--- config.mk ---
export PLATFORM = asap7
export DESIGN_NAME = aidc_lite_comp_sel
export DESIGN_NICKNAME = d
export VERILOG_FILES = /design/src/rtl/aidc_lite_comp_pkg.sv /design/src/rtl/aidc_lite_comp_len_trk.sv /design/src/rtl/aidc_lite_comp_sel.sv
export SDC_FILE = /design/constraint.sdc
export NUM_CORES = 1
export LEC_CHECK = 0
export ABC_AREA = 1
export BUFFER_PORTS_ARGS = -buffer_cell BUFx2_ASAP7_75t_R
export CORE_MARGIN = 2
export CORE_UTILIZATION = 28
export CORNER = TC
export DETAILED_ROUTE_END_ITERATION = 8
export PLACE_DENSITY_LB_ADDON = 0.15
export SLEW_MARGIN = 20
export SYNTH_ARGS = -nofsm -noshare
export SYNTH_HDL_FRONTEND = slang
export SYNTH_SLANG_ARGS = --single-unit
--- constraint.sdc ---
# times in ps, capacitances in fF
create_clock -name clk -period 330 [get_ports clk]
set_clock_uncertainty 15 [all_clocks]
set_input_delay 33 -clock clk [delete_from_list [all_inputs] [get_ports clk]]
set_output_delay 33 -clock clk [all_outputs]
set_load 2 [all_outputs]
--- src/rtl/aidc_lite_comp_pkg.sv ---
// Shared definitions for the AIDC-Lite compressor output selector.
package aidc_lite_comp_pkg;

  // Compressor buffer geometry: 16 entries of 64 bits.
  localparam int BUF_ADDR_W = 4;
  localparam int BUF_DEPTH  = 16;
  localparam int BUF_DATA_W = 64;

  // Source select encoding presented on sel_o.
  localparam logic [1:0] SEL_SR   = 2'd0;
  localparam logic [1:0] SEL_ZRLE = 2'd1;
  localparam logic [1:0] SEL_NONE = 2'd3;

  // Selector control states.
  typedef enum logic [2:0] {
    ST_IDLE,
    ST_COLLECT,
    ST_DECIDE,
    ST_FETCH,
    ST_DRAIN
  } state_e;

endpackage

--- src/rtl/aidc_lite_comp_len_trk.sv ---
// Per-compressor tracker: highest-written-entry counter plus done/fail latch.
module aidc_lite_comp_len_trk
  import aidc_lite_comp_pkg::*;
#(
  parameter int ADDR_W = BUF_ADDR_W
) (
  input  logic              clk,
  input  logic              rst_n,
  input  logic              clr_i,
  input  logic              en_i,
  input  logic              valid_i,
  input  logic [ADDR_W-1:0] addr_i,
  input  logic              done_i,
  input  logic              fail_i,
  output logic [ADDR_W:0]   cnt_o,
  output logic              done_o,
  output logic              fail_o
);

  logic [ADDR_W:0] cnt_q, cnt_d;
  logic [ADDR_W:0] addr_p1;
  logic            done_q, done_d;
  logic            fail_q, fail_d;

  assign addr_p1 = {1'b0, addr_i} + (ADDR_W+1)'(1);

  // Counter grows to cover the highest written address; a done with nothing
  // written (same-cycle write included) counts as a failure.
  always_comb begin
    cnt_d  = cnt_q;
    done_d = done_q;
    fail_d = fail_q;
    if (clr_i) begin
      cnt_d  = '0;
      done_d = 1'b0;
      fail_d = 1'b0;
    end else if (en_i) begin
      if (valid_i && (addr_p1 > cnt_q)) begin
        cnt_d = addr_p1;
      end
      if (done_i) begin
        done_d = 1'b1;
        fail_d = fail_i || (cnt_d == '0);
      end
    end
  end

  // Tracker state registers.
  always_ff @(posedge clk or negedge rst_n) begin
    if (!rst_n) begin
      cnt_q  <= '0;
      done_q <= 1'b0;
      fail_q <= 1'b0;
    end else begin
      cnt_q  <= cnt_d;
      done_q <= done_d;
      fail_q <= fail_d;
    end
  end

  assign cnt_o  = cnt_q;
  assign done_o = done_q;
  assign fail_o = fail_q;

endmodule

--- src/rtl/aidc_lite_comp_sel.sv ---
// AIDC-Lite output selector: picks the shortest good compressor result and
// streams its 64-bit buffer entries to the engine as 32-bit words.
module aidc_lite_comp_sel
  import aidc_lite_comp_pkg::*;
#(
  parameter int ADDR_W = BUF_ADDR_W,
  parameter int DATA_W = BUF_DATA_W
) (
  input  logic                clk,
  input  logic                rst_n,
  input  logic                sop_i,
  input  logic                sr_valid_i,
  input  logic [ADDR_W-1:0]   sr_addr_i,
  input  logic                sr_done_i,
  input  logic                sr_fail_i,
  input  logic                zrle_valid_i,
  input  logic [ADDR_W-1:0]   zrle_addr_i,
  input  logic                zrle_done_i,
  input  logic                zrle_fail_i,
  output logic [ADDR_W-1:0]   sr_raddr_o,
  output logic [ADDR_W-1:0]   zrle_raddr_o,
  input  logic [DATA_W-1:0]   sr_rdata_i,
  input  logic [DATA_W-1:0]   zrle_rdata_i,
  output logic                ready_o,
  input  logic                rden_i,
  output logic [DATA_W/2-1:0] rdata_o,
  output logic [1:0]          sel_o,
  output logic [ADDR_W+1:0]   len_o,
  output logic                result_valid_o,
  output logic                done_o,
  output logic                err_o
);

  localparam int HALF_W = DATA_W / 2;
  localparam int CNT_W  = ADDR_W + 1;

  state_e              state_q, state_d;
  logic [1:0]          sel_q, sel_d;
  logic [ADDR_W+1:0]   len_q, len_d;
  logic                rv_q, rv_d;
  logic                done_q, done_d;
  logic                err_q, err_d;
  logic                half_q, half_d;
  logic                last_q, last_d;
  logic                ready_q, ready_d;
  logic [ADDR_W-1:0]   raddr_q, raddr_d;
  logic [DATA_W-1:0]   hold_q, hold_d;
  logic [HALF_W-1:0]   rdata_q, rdata_d;

  logic                trk_clr, trk_en;
  logic [CNT_W-1:0]    sr_cnt, zrle_cnt, sel_cnt, cand_cnt;
  logic                sr_done_f, sr_fail_f, zrle_done_f, zrle_fail_f;
  logic [1:0]          cand_sel;
  logic [DATA_W-1:0]   sel_rdata;
  logic                is_last;
  logic                collect;

  assign collect = (state_q == ST_COLLECT);
  assign trk_clr = (state_q == ST_IDLE) && sop_i;
  assign trk_en  = collect;

  aidc_lite_comp_len_trk #(.ADDR_W(ADDR_W)) u_sr_trk (
    .clk     (clk),
    .rst_n   (rst_n),
    .clr_i   (trk_clr),
    .en_i    (trk_en),
    .valid_i (sr_valid_i),
    .addr_i  (sr_addr_i),
    .done_i  (sr_done_i),
    .fail_i  (sr_fail_i),
    .cnt_o   (sr_cnt),
    .done_o  (sr_done_f),
    .fail_o  (sr_fail_f)
  );

  aidc_lite_comp_len_trk #(.ADDR_W(ADDR_W)) u_zrle_trk (
    .clk     (clk),
    .rst_n   (rst_n),
    .clr_i   (trk_clr),
    .en_i    (trk_en),
    .valid_i (zrle_valid_i),
    .addr_i  (zrle_addr_i),
    .done_i  (zrle_done_i),
    .fail_i  (zrle_fail_i),
    .cnt_o   (zrle_cnt),
    .done_o  (zrle_done_f),
    .fail_o  (zrle_fail_f)
  );

  // Shortest non-failed source wins; equal lengths favour SR.
  always_comb begin
    cand_sel = SEL_NONE;
    cand_cnt = '0;
    if (!sr_fail_f && (zrle_fail_f || (sr_cnt <= zrle_cnt))) begin
      cand_sel = SEL_SR;
      cand_cnt = sr_cnt;
    end else if (!zrle_fail_f) begin
      cand_sel = SEL_ZRLE;
      cand_cnt = zrle_cnt;
    end
  end

  assign sel_cnt   = (sel_q == SEL_ZRLE) ? zrle_cnt : sr_cnt;
  assign sel_rdata = (sel_q == SEL_ZRLE) ? zrle_rdata_i : sr_rdata_i;
  assign is_last   = ({1'b0, raddr_q} == (sel_cnt - CNT_W'(1)));

  // Next-state and output logic. The read address advances on the low-half
  // read so the buffer's one-cycle latency is hidden behind the high half.
  always_comb begin
    state_d = state_q;
    sel_d   = sel_q;
    len_d   = len_q;
    rv_d    = rv_q;
    done_d  = 1'b0;
    half_d  = half_q;
    last_d  = last_q;
    ready_d = 1'b0;
    raddr_d = raddr_q;
    hold_d  = hold_q;
    rdata_d = '0;
    unique case (state_q)
      ST_IDLE: begin
        if (sop_i) begin
          rv_d    = 1'b0;
          state_d = ST_COLLECT;
        end
      end
      ST_COLLECT: begin
        if ((sr_done_f || sr_done_i) && (zrle_done_f || zrle_done_i)) begin
          state_d = ST_DECIDE;
        end
      end
      ST_DECIDE: begin
        sel_d   = cand_sel;
        len_d   = {cand_cnt, 1'b0};
        rv_d    = 1'b1;
        raddr_d = '0;
        if (cand_sel == SEL_NONE) begin
          done_d  = 1'b1;
          state_d = ST_IDLE;
        end else begin
          state_d = ST_FETCH;
        end
      end
      ST_FETCH: begin
        hold_d  = sel_rdata;
        half_d  = 1'b0;
        ready_d = 1'b1;
        rdata_d = sel_rdata[HALF_W-1:0];
        state_d = ST_DRAIN;
      end
      ST_DRAIN: begin
        ready_d = 1'b1;
        rdata_d = rdata_q;
        if (rden_i) begin
          if (!half_q) begin
            half_d  = 1'b1;
            rdata_d = hold_q[DATA_W-1:HALF_W];
            last_d  = is_last;
            if (!is_last) begin
              raddr_d = raddr_q + ADDR_W'(1);
            end
          end else begin
            ready_d = 1'b0;
            rdata_d = '0;
            if (last_q) begin
              done_d  = 1'b1;
              rv_d    = 1'b0;
              raddr_d = '0;
              state_d = ST_IDLE;
            end else begin
              state_d = ST_FETCH;
            end
          end
        end
      end
      default: state_d = ST_IDLE;
    endcase
  end

  // Sticky protocol error: misplaced start, reads without data, or
  // compressor activity outside the collection window.
  always_comb begin
    err_d = err_q;
    if ((sop_i && (state_q != ST_IDLE)) ||
        (rden_i && !ready_q) ||
        ((sr_done_i || zrle_done_i) && !collect) ||
        ((sr_valid_i || zrle_valid_i) && !collect)) begin
      err_d = 1'b1;
    end
  end

  // Control and datapath registers.
  always_ff @(posedge clk or negedge rst_n) begin
    if (!rst_n) begin
      state_q <= ST_IDLE;
      sel_q   <= 2'd0;
      len_q   <= '0;
      rv_q    <= 1'b0;
      done_q  <= 1'b0;
      err_q   <= 1'b0;
      half_q  <= 1'b0;
      last_q  <= 1'b0;
      ready_q <= 1'b0;
      raddr_q <= '0;
      hold_q  <= '0;
      rdata_q <= '0;
    end else begin
      state_q <= state_d;
      sel_q   <= sel_d;
      len_q   <= len_d;
      rv_q    <= rv_d;
      done_q  <= done_d;
      err_q   <= err_d;
      half_q  <= half_d;
      last_q  <= last_d;
      ready_q <= ready_d;
      raddr_q <= raddr_d;
      hold_q  <= hold_d;
      rdata_q <= rdata_d;
    end
  end

  // The unselected buffer sees address 0.
  assign sr_raddr_o     = (sel_q == SEL_SR)   ? raddr_q : '0;
  assign zrle_raddr_o   = (sel_q == SEL_ZRLE) ? raddr_q : '0;
  assign ready_o        = ready_q;
  assign rdata_o        = rdata_q;
  assign sel_o          = sel_q;
  assign len_o          = len_q;
  assign result_valid_o = rv_q;
  assign done_o         = done_q;
  assign err_o          = err_q;

endmodule

==> results of run 1 <==
[worst max-delay path: cells and delay by family, from the launching register on]
| family | cells | cell delay, ps |
|---|---|---|
| and+or+nand+nor | 7 | 112 |
| DFF | 1 | 78 |
| AOI/OAI and AO/OA | 3 | 68 |
| buffers and inverters | 3 | 48 |
[state kept, by name, summed over array words and instances, names as in the netlist, 2 cells and up]
signal            count
u_sr_trk.cnt_o        5
rdata_o              32
state_q               3
raddr_q               4
len_o                 5
sel_o                 2
hold_q               32
u_zrle_trk.cnt_o      5
[layout make-up]
class                      instances  area (um2)
timing repair buffer             371        28.8
tie                               99        4.33
inverter                         128        5.70
fill                            1820         202
clock inverter                     2       0.175
sequential                        98        37.1
multi-input combinational        470        47.8
clock buffer                      13        1.74
tap                              134        3.91
[logic make-up (layout without fill, tap and decap cells)]
family                     Yosys count  in the layout  share of synthesized area, %
DFF                                 98             98                          39.3
AOI/OAI and AO/OA                  243            243                          27.4
other                                2             99                        0.0925
buffers and inverters              184            514                          10.4
xor gates and xnor gates            11             11                          1.88
and+or+nand+nor                    213            214                          20.7
adders and majority gates            2              2                         0.277
[power by group]
group	internal [mW]	leakage, nW	switching [mW]	total [mW]
clock network	0.103	2.51	0.125	0.228
registers	0.517	16.1	0.0581	0.576
logic	0.615	79.0	0.705	1.32
[repair_timing]
action | CTS | global route
pin swaps | 0 | 1
endpoints found under the setup margin | 47 | 15
gates cloned | 1 | 0
hold endpoints to repair | 81 | 17
setup buffers | 1 | 5
gates resized for setup | 18 | 11
hold buffers | 115 | 17
[synth_stat cells (2+ instances only)]
master | count | area [um2]
OAI22x1 | 4 | 0.583
AO21x1 | 118 | 10.3
OA21x2 | 9 | 0.919
DFFASRHQNx1 | 98 | 37.1
MAJx2 | 2 | 0.262
AO32x1 | 34 | 3.97
NOR3x1 | 2 | 0.321
AND2x2 | 13 | 1.14
OA211x2 | 4 | 0.467
AOI21x1 | 13 | 1.52
BUFx3 | 2 | 0.175
BUFx2 | 53 | 3.86
NAND3x1 | 7 | 1.12
OR3x1 | 39 | 3.41
AO22x1 | 7 | 0.919
NAND2x2 | 2 | 0.292
AND3x1 | 78 | 6.82
XOR2x2 | 9 | 1.44
NOR2x1 | 33 | 2.89
NAND2x1 | 36 | 3.15
OA22x2 | 32 | 4.67
OAI21x1 | 20 | 2.33
INVx1 | 126 | 5.51
[how the worst max path moves through the flow]
| stage | from | endpoint |
|---|---|---|
| 2_1_floorplan | sel_o[0] | raddr_q[2] |
| 3_3_place_gp | sel_o[1] | rdata_o[6] |
| 3_5_place_dp | sel_o[1] | rdata_o[18] |
| 4_1_cts | sel_o[1] | raddr_q[2] |
| 5_1_grt | sel_o[0] | raddr_q[2] |
| 6_report | sel_o[0] | raddr_q[3] |
[stage by stage]
stage,worst slack (ps),hold slack [ps]
after floorplan,-7.78,-3.16
after global placement,-19.7,44.6
after detailed placement,-18.9,44.8
after CTS,-15.7,0.242
after global routing,-25.2,0.107
final,-13.4,4.64
[layer usage]
| layer | up-vias | global-route usage, % | share of wire [%] |
|---|---|---|---|
| M1 | 3313 | - | - |
| M2 | 4858 | 16.6 | 38 |
| M3 | 604 | 15.0 | 47 |
| M4 | 136 | 3.02 | 10 |
| M5 | 0 | 2.74 | 4.6 |
| M6 | 0 | 0 | 0 |
| M7 | - | 0 | 0 |
==> flow_summary.rst, run 1 <==
.. list-table::
   :header-rows: 1

   * - Metric
     - Value
   * - Effective utilization at floorplan
     - 28.6%
   * - Period Utilization, post-route
     - 104%
   * - Tightest Hold Check Type
     - input pin to flip-flop
   * - Final Instance Count excl. Fillers
     - 1,315
   * - Critical path endpoint category
     - flip-flop
   * - Clk sink count
     - 98
   * - Slew Limit Headroom
     - 40.5%
   * - Startpoint class of the critical path
     - flip-flop
   * - Clock H-tree levels
     - 3
   * - Clock transition at the register clock pins on the worst setup and hold paths after CTS
     - 31 ps
   * - Number of cell instances on the worst register-to-register path
     - 13
   * - Instance count after placement with tap cells included
     - 1,162
   * - Netlist Area Pre-Place
     - between 90 and 100 um2
   * - Arrival time of the worst setup path
     - 377 ps
   * - Worst ir drop on vdd
     - 7.02 mV
   * - Total overflow reported by the global router
     - 0
   * - Die width
     - 22.4 um
   * - Worst hold path cell count
     - 4
   * - Outcome
     - finished with violations
   * - Placer congestion estimate
     - 0.571
   * - Vert. Die Dim
     - 22.4 um
   * - Core area
     - around 330 um2
   * - Die area
     - 501 um2
   * - Number of antenna diodes
     - 0
   * - Worst setup slack after layout
     - -13.4 ps
   * - Vias
     - 8,911
   * - Most common cell after layout, fill and taps aside
     - BUFx2
   * - # rows
     - 67
   * - Share of synthesized area occupied by flip-flops and latches
     - around two fifths
   * - Final Power
     - 2.12 mW
   * - Post-layout utilization of the core
     - a little under 40%
   * - Initial DRC Count
     - 122
   * - Number of top-level pins
     - 198
   * - Endpoint required time on the critical path
     - 364 ps
   * - M2 WL
     - 1230 um
   * - Violations in the final reports
     - negative setup slack
   * - Overall Global Routing Usage
     - 7.66%
   * - Total Neg Setup Slack
     - -68.2 ps
   * - Detailed placement HPWL
     - 2290 um
   * - Skew-Pair Late Insertion Delay
     - 69 ps
   * - Cell Pwr Density
     - 16,400 nW/um2
   * - Distinct cell type count of the synthesized netlist
     - 35
   * - FMAX
     - 2910 MHz
   * - Pin slew with the least headroom to its limit
     - between 150 and 200 ps
   * - Via-to-Cell Ratio
     - 6.78
   * - Type of the worst setup path
     - flip-flop to flip-flop
   * - Max_cap viols
     - 0
   * - Post-route standard cell area excluding fillers
     - 130 um2
   * - Via count of the first global-routing pass
     - 8,114
   * - Number of register bits inferred by synthesis
     - 98
   * - Slowest cell delay on critical path
     - 78 ps
   * - Worst reg2reg path endpoint
     - raddr_q[3]
   * - Residual DRC count
     - 0
   * - Post-route ant nets
     - 0
   * - Static leakage
     - just under 100 nW
   * - Maximum fanout along the worst path
     - 5
   * - Fraction of final layout cells sized beyond drive strength 1
     - 39.6%
   * - Slack of the worst reg-to-reg path
     - -13 ps
   * - Shortest clock period the worst path allows after layout
     - 343 ps
   * - Avg WL per Cell
     - 2.48 um
   * - Reg-to-reg startpoint
     - sel_o[0]
   * - Post-synthesis to final-layout area growth
     - 37.0%
   * - Total iterations of the first detailed-routing run
     - 4
   * - Count of buffers from port buffering
     - 196
   * - Clock tree from TritonCTS
     - done
   * - TritonCTS buffer count
     - 9
   * - Synth async-reset ratio
     - 100%
   * - CTS root buffer
     - BUFx4
   * - Routed wire length on M4
     - 327 um
   * - Worst hold start
     - sr_rdata_i[46]
   * - Setup-failing EPs final
     - 9
   * - Post-synthesis cell count
     - 753
   * - Largest net degree at the start of global routing
     - 70
   * - Number of pins exceeding their max-slew limit in the final report
     - 0
   * - Total M3 wirelength after detailed routing
     - 1550 um
   * - RSZ-0062 raised after global routing
     - yes
   * - Most numerous cell on the critical path
     - NAND2x1
   * - Wire length of the first global-routing pass
     - 4820 um
   * - Placed Area
     - 117 um2
   * - Count of nets after finishing
     - 1,323
   * - Ordered cell list for the critical path
     - INVx5 > NAND2x2 > BUFx6f > NAND2x1 > OAI21x1 > AO21x1 > AND2x2 > AND2x4 > NOR2x2 > INVx2 > AOI21x1 > NAND2x1 > NAND2x1
   * - Commonest non-fill, non-tap cells in the layout
     - BUFx2 (322), INVx1 (125), AO21x1 (118)
   * - Warning count from the yosys run
     - 1
   * - Main flop type after synthesis
     - DFFASRHQNx1
   * - Worst hold path endpoint
     - hold_q[46]
   * - Synth Area per Inst
     - 0.126 um2
   * - Slowest cell on the critical path
     - DFFASRHQNx1
   * - Aggregate routed wire length
     - between 3000 and 4000 um
   * - Fin. Hold Viols
     - 0
   * - Bufs on Longest Clock Path
     - 2
Power figures use the tool's default switching activity.
==> run 2, diff against run 1 <==
--- a/config.mk
+++ b/config.mk
@@ -6,11 +6,11 @@
 export NUM_CORES = 1
 export LEC_CHECK = 0
 export ABC_AREA = 1
-export BUFFER_PORTS_ARGS = -buffer_cell BUFx2_ASAP7_75t_R
 export CORE_MARGIN = 2
 export CORE_UTILIZATION = 28
 export CORNER = TC
 export DETAILED_ROUTE_END_ITERATION = 8
+export DONT_BUFFER_PORTS = 1
 export PLACE_DENSITY_LB_ADDON = 0.15
 export SLEW_MARGIN = 20
 export SYNTH_ARGS = -nofsm -noshare
==> constraint.sdc (replaced) <==
# times in ps, capacitances in fF
create_clock -name clk -period 390 [get_ports clk]
set_clock_uncertainty 15 [all_clocks]
set_input_delay 39 -clock clk [delete_from_list [all_inputs] [get_ports clk]]
set_output_delay 39 -clock clk [all_outputs]
set_load 2 [all_outputs]
==> flow_summary.rst, run 2 (synthesized netlist as in run 1, its figures left out) <==
.. list-table::
   :header-rows: 1

   * - Metric
     - Value
   * - Critical path endpoint category
     - flip-flop
   * - Number of antenna diodes
     - 0
   * - Endpoint required time on the critical path
     - 429 ps
   * - Total Neg Setup Slack
     - 0 ps
   * - Die area
     - 501 um2
   * - Residual DRC count
     - 0
   * - RSZ-0062 raised after global routing
     - no
   * - Total overflow reported by the global router
     - 0
   * - Avg WL per Cell
     - 2.67 um
   * - Static leakage
     - 83.9 nW
   * - Worst ir drop on vdd
     - 3.57 mV
   * - Total iterations of the first detailed-routing run
     - 4
   * - Core area
     - 331 um2
   * - Fraction of final layout cells sized beyond drive strength 1
     - 31.1%
   * - Detailed placement HPWL
     - about 2200 um
   * - Count of buffers from port buffering
     - 0
   * - M2 WL
     - 1180 um
   * - Clock tree from TritonCTS
     - done
   * - Setup-failing EPs final
     - 0
   * - Effective utilization at floorplan
     - between 20% and 30%
   * - FMAX
     - 2660 MHz
   * - Switching Share
     - 43.7%
   * - Worst hold path cell count
     - 3
   * - Arrival time of the worst setup path
     - 415 ps
   * - Commonest non-fill, non-tap cells in the layout
     - BUFx2 (204), INVx1 (126), AO21x1 (118)
   * - Clk sink count
     - 98
   * - Placer congestion estimate
     - 0.553
   * - Pin slew with the least headroom to its limit
     - between 200 and 300 ps
   * - # rows
     - 67
   * - Total setup buffers inserted after CTS
     - 0
   * - Wire length of the first global-routing pass
     - 4540 um
   * - Via-to-Cell Ratio
     - 7.03
   * - Die width
     - 22.4 um
   * - Cell Pwr Density
     - 14,400 nW/um2
   * - Outcome
     - finished clean
   * - Number of top-level pins
     - between 150 and 200
   * - Largest net degree at the start of global routing
     - slightly below 100
   * - Relative contribution of the clock network to total power
     - 10.5%
   * - Cell internal power dissipation
     - 957 uW
   * - Slew Limit Headroom
     - 11.0%
   * - Net switching power
     - 743 uW
   * - Clock H-tree levels
     - 3
   * - Most common cell after layout, fill and taps aside
     - BUFx2
   * - Aggregate routed wire length
     - 3140 um
   * - Via count of the first global-routing pass
     - approximately 7,400
   * - Vias
     - 8,266
   * - Part of the total power dissipated in sequential elements
     - 28.9%
   * - Post-layout utilization of the core
     - 35.7%
   * - Total M3 wirelength after detailed routing
     - 1480 um
   * - Tightest Hold Check Type
     - input pin to flip-flop
   * - Post-cts hold buffer count
     - 194
   * - Post-synthesis to final-layout area growth
     - 24.9%
   * - Post-route ant nets
     - 0
   * - Startpoint class of the critical path
     - flip-flop
   * - Max_cap viols
     - 0
   * - Overall Global Routing Usage
     - 7.30%
   * - Skew-Pair Late Insertion Delay
     - 71 ps
   * - Clock transition at the register clock pins on the worst setup and hold paths after CTS
     - between 30 and 40 ps
   * - Count of nets after finishing
     - 1,182
   * - Fin. Hold Viols
     - 0
   * - Vert. Die Dim
     - between 20 and 25 um
   * - Routed wire length on M4
     - 302 um
   * - Hold WS
     - between 7 and 8 ps
   * - Number of cell instances on the worst register-to-register path
     - 15
   * - Shortest clock period the worst path allows after layout
     - roughly 380 ps
   * - Maximum fanout along the worst path
     - 4
   * - CTS root buffer
     - BUFx4
   * - Combinational Power Share
     - 60.6%
   * - Bufs on Longest Clock Path
     - 2
   * - Type of the worst setup path
     - flip-flop to flip-flop
   * - Period Utilization, post-route
     - a little over nine tenths
   * - TritonCTS buffer count
     - 9
   * - Initial DRC Count
     - 179
   * - Number of pins exceeding their max-slew limit in the final report
     - 0
==> run 2: layout make-up <==
| type | count | area (um2) |
|---|---|---|
| clock buffers | 10 | 1.12 |
| multi-input cells | 469 | 47.5 |
| well taps | 134 | 3.91 |
| flip-flops and latches | 98 | 37.1 |
| fillers | 1703 | 213 |
| repair buffers | 231 | 17.6 |
| inverters | 128 | 5.67 |
| tie cells | 99 | 4.33 |
| clock inverters | 6 | 0.802 |
==> run 2: worst paths after layout <==
path	slack, ps	from	end
worst max-delay path	14	u_sr_trk.cnt_o[1]	u_sr_trk.cnt_o[0]
worst min-delay path	7	zrle_rdata_i[12]	rdata_o[12]
worst max register to register	14	u_sr_trk.cnt_o[1]	u_sr_trk.cnt_o[0]
worst min register to register	55	u_zrle_trk.done_o	u_zrle_trk.done_o
max in group asynchronous	265	rst_n	rdata_o[16]
min in group asynchronous	19	rst_n	hold_q[36]
==> run 2: layer usage <==
metal	vias to the layer above	share of wire, %	global-route usage [%]
M1	3031	-	-
M5	0	5.6	2.69
M4	128	9.6	3.07
M2	4566	38	15.5
M7	-	0	0
M3	541	47	14.4
M6	0	0	0
==> run 2: critical path: stages (launching register included) <==
cell	delay [ps]
DFFASRHQNx1	67
BUFx3	30
NAND3x1	21
OAI21x1	14
INVx1	12
NAND2x1	12
INVx1	13
OAI21x1	11
NAND2x1	23
NOR2x1	27
NAND2x1	17
BUFx2	22
OAI21x1	16
BUFx2	25
OAI22x1	12
BUFx2	22
==> run 2: through the flow <==
stage / power (mW) / cells / instance area [um2] / setup slack (ps)
after floorplan: 1.28 / 850 / 98.9 / 51.0
after global placement: 1.40 / 952 / 101 / 41.6
after detailed placement: 1.39 / 952 / 101 / 39.4
after CTS: 1.70 / 1162 / 117 / 18.3
after global routing: 1.77 / 1175 / 118 / 3.31
final: 1.70 / 1175 / 118 / 14.0
==> run 2: power by group through the flow <==
stage	logic (mW)	clock network (mW)	registers, mW
floorplan	0.784	0	0.495
global placement	0.894	0	0.501
detailed placement	0.891	0	0.502
CTS	1.03	0.183	0.492
global route	1.08	0.193	0.498
finish	1.03	0.178	0.492
==> run 3, diff against run 2 <==
--- a/config.mk
+++ b/config.mk
@@ -7,7 +7,7 @@
 export LEC_CHECK = 0
 export ABC_AREA = 1
 export CORE_MARGIN = 2
-export CORE_UTILIZATION = 28
+export CORE_UTILIZATION = 64
 export CORNER = TC
 export DETAILED_ROUTE_END_ITERATION = 8
 export DONT_BUFFER_PORTS = 1
==> flow_summary.rst, run 3 (synthesized netlist as in run 1, its figures left out) <==
.. list-table::
   :header-rows: 1

   * - Metric
     - Value
   * - Cell Pwr Density
     - 14,700 nW/um2
   * - Vert. Die Dim
     - 16.2 um
   * - Outcome
     - finished clean
   * - Total overflow reported by the global router
     - 0
   * - Via count of the first global-routing pass
     - 7,700
   * - Endpoint required time on the critical path
     - 428 ps
   * - Vias
     - about 8,500
   * - Critical path's top delay family
     - simple AND/OR/NAND/NOR gates
   * - Placer congestion estimate
     - 0.603
   * - Slack of the worst reg-to-reg path
     - 11 ps
   * - Maximum fanout along the worst path
     - 9
   * - Fraction of final layout cells sized beyond drive strength 1
     - 29.1%
   * - Overall Global Routing Usage
     - 12.2%
   * - Static leakage
     - 81.1 nW
   * - Total Neg Setup Slack
     - 0 ps
   * - Area of combinational cells with multiple inputs
     - between 40 and 50 um2
   * - Count of nets after finishing
     - ~1,200
   * - Type of the worst setup path
     - flip-flop to flip-flop
   * - # rows
     - 44
   * - Effective utilization at floorplan
     - 65.8%
   * - Slowest cell delay on critical path
     - 91 ps
   * - Fin. Hold Viols
     - 0
   * - Avg WL per Cell
     - 2.47 um
   * - Largest net degree at the start of global routing
     - 99
   * - Arrival time of the worst setup path
     - 417 ps
   * - Skew-Pair Late Insertion Delay
     - slightly below 70 ps
   * - Worst reg2reg path endpoint
     - u_zrle_trk.fail_o
   * - Shortest clock period the worst path allows after layout
     - between 300 and 400 ps
   * - Launch point of the worst path
     - u_zrle_trk.cnt_o[2]
   * - Via-to-Cell Ratio
     - roughly 7.8
   * - Combined buffer and inverter count along the critical path
     - 3
   * - Sequential cell area
     - between 30 and 40 um2
   * - Period Utilization, post-route
     - 97.1%
   * - Max_cap viols
     - 0
   * - Die width
     - 16.2 um
   * - Number of pins exceeding their max-slew limit in the final report
     - 0
   * - Reg-to-reg startpoint
     - u_zrle_trk.cnt_o[2]
   * - Residual DRC count
     - 0
   * - Count of buffers from port buffering
     - 0
   * - Most common cell after layout, fill and taps aside
     - BUFx2
   * - Number of cell instances on the worst register-to-register path
     - 12
   * - Fillers
     - 638
   * - Clk sink count
     - 98
   * - Ordered cell list for the critical path
     - INVx1 > NAND2x1 > OA211x2 > NAND2x1 > NOR2x1 > NOR2x1 > AO21x1 > NOR3x1 > AOI21x1 > BUFx2 > OAI21x1 > BUFx2
   * - FMAX
     - 2640 MHz
   * - Commonest non-fill, non-tap cells in the layout
     - BUFx2 (183), INVx1 (126), AO21x1 (118)
   * - End of the critical path
     - u_zrle_trk.fail_o
   * - Clock tree from TritonCTS
     - done
   * - Initial DRC Count
     - 313
   * - Post-route ant nets
     - 0
   * - Pin slew with the least headroom to its limit
     - 251 ps
   * - Post-synthesis to final-layout area growth
     - 20.9%
   * - Setup-failing EPs final
     - 0
   * - RSZ-0062 raised after global routing
     - no
   * - CTS root buffer
     - BUFx4
   * - Core area
     - 144 um2
   * - TritonCTS buffer count
     - 9
   * - Number of top-level pins
     - 198
   * - Aggregate routed wire length
     - about 2700 um
   * - Clock H-tree levels
     - 3
   * - Instance count on the critical path
     - 12
   * - Hold WS
     - between 4 and 5 ps
   * - Wire length of the first global-routing pass
     - 4120 um
   * - Slowest cell on the critical path
     - DFFASRHQNx1
   * - Die area
     - 261 um2
   * - Bufs on Longest Clock Path
     - 2
   * - Startpoint class of the critical path
     - flip-flop
   * - Detailed placement HPWL
     - approximately 1800 um
   * - Critical path endpoint category
     - flip-flop
   * - Number of antenna diodes
     - 0
   * - Worst ir drop on vdd
     - between 5 and 6 mV
   * - Tightest Hold Check Type
     - input pin to flip-flop
   * - Total iterations of the first detailed-routing run
     - 4
   * - Clock transition at the register clock pins on the worst setup and hold paths after CTS
     - 27 ps
   * - Slew Limit Headroom
     - 21.6%
[run 3: area by class of cell]
cell class / instances / share of cell area, %
clock buffer: 14 / 1.62
tie: 99 / 3.79
timing repair buffer: 201 / 13.2
multi-input combinational: 469 / 41.5
clock inverter: 2 / 0.153
sequential: 98 / 32.5
inverter: 128 / 4.96
tap: 88 / 2.24
[run 3: worst min path at each step]
stage	to	depth (start not counted)	from	slack, ps
after CTS	u_sr_trk.done_o	3	sr_done_i	0.5
after detailed placement	hold_q[59]	0	rst_n	5
after floorplan	done_o	0	rst_n	3
after global placement	hold_q[59]	0	rst_n	5
after global routing	u_sr_trk.cnt_o[3]	5	sr_valid_i	2
final	u_sr_trk.cnt_o[3]	5	sr_valid_i	4
[run 3: per-stage QoR]
stage	setup slack (ps)	utilization [%]	instances	area (um2)	total power, mW
2_1_floorplan	51.0	-	850	98.9	1.28
3_3_place_gp	36.4	68.6	898	98.6	1.34
3_5_place_dp	31.2	68.6	898	98.6	1.36
4_1_cts	14.6	79.5	1098	114	1.67
5_1_grt	0.212	79.6	1099	114	1.74
6_report	11.2	79.6	1099	114	1.69
[run 3: worst min-delay path, cell delays in order]
cell and delay (ps):
INVx1 6, AOI21x1 13, NAND3x1 14, NAND2x1 10, AO22x1 21
[run 3: repair_timing]
action,in CTS,in global routing
endpoints found under the hold margin,180,1
endpoints found under the setup margin,0,1
hold buffers,184,1
setup buffers,0,0
[run 3: report_power, final]
part | switching (mW) | internal (mW)
Clock | 0.100 | 0.0912
Sequential | 0.0597 | 0.438
Combinational | 0.562 | 0.436
Total | 0.721 | 0.965
[run 3: routing by layer]
metal | part of all wire, % | wire (um) | track usage (%)
M7 | 0 | 0 | 0
M6 | 0.037 | 1 | 0
M5 | 7.2 | 196 | 5.69
M4 | 17 | 473 | 4.31
M3 | 47 | 1260 | 24.1
M2 | 29 | 777 | 25.6
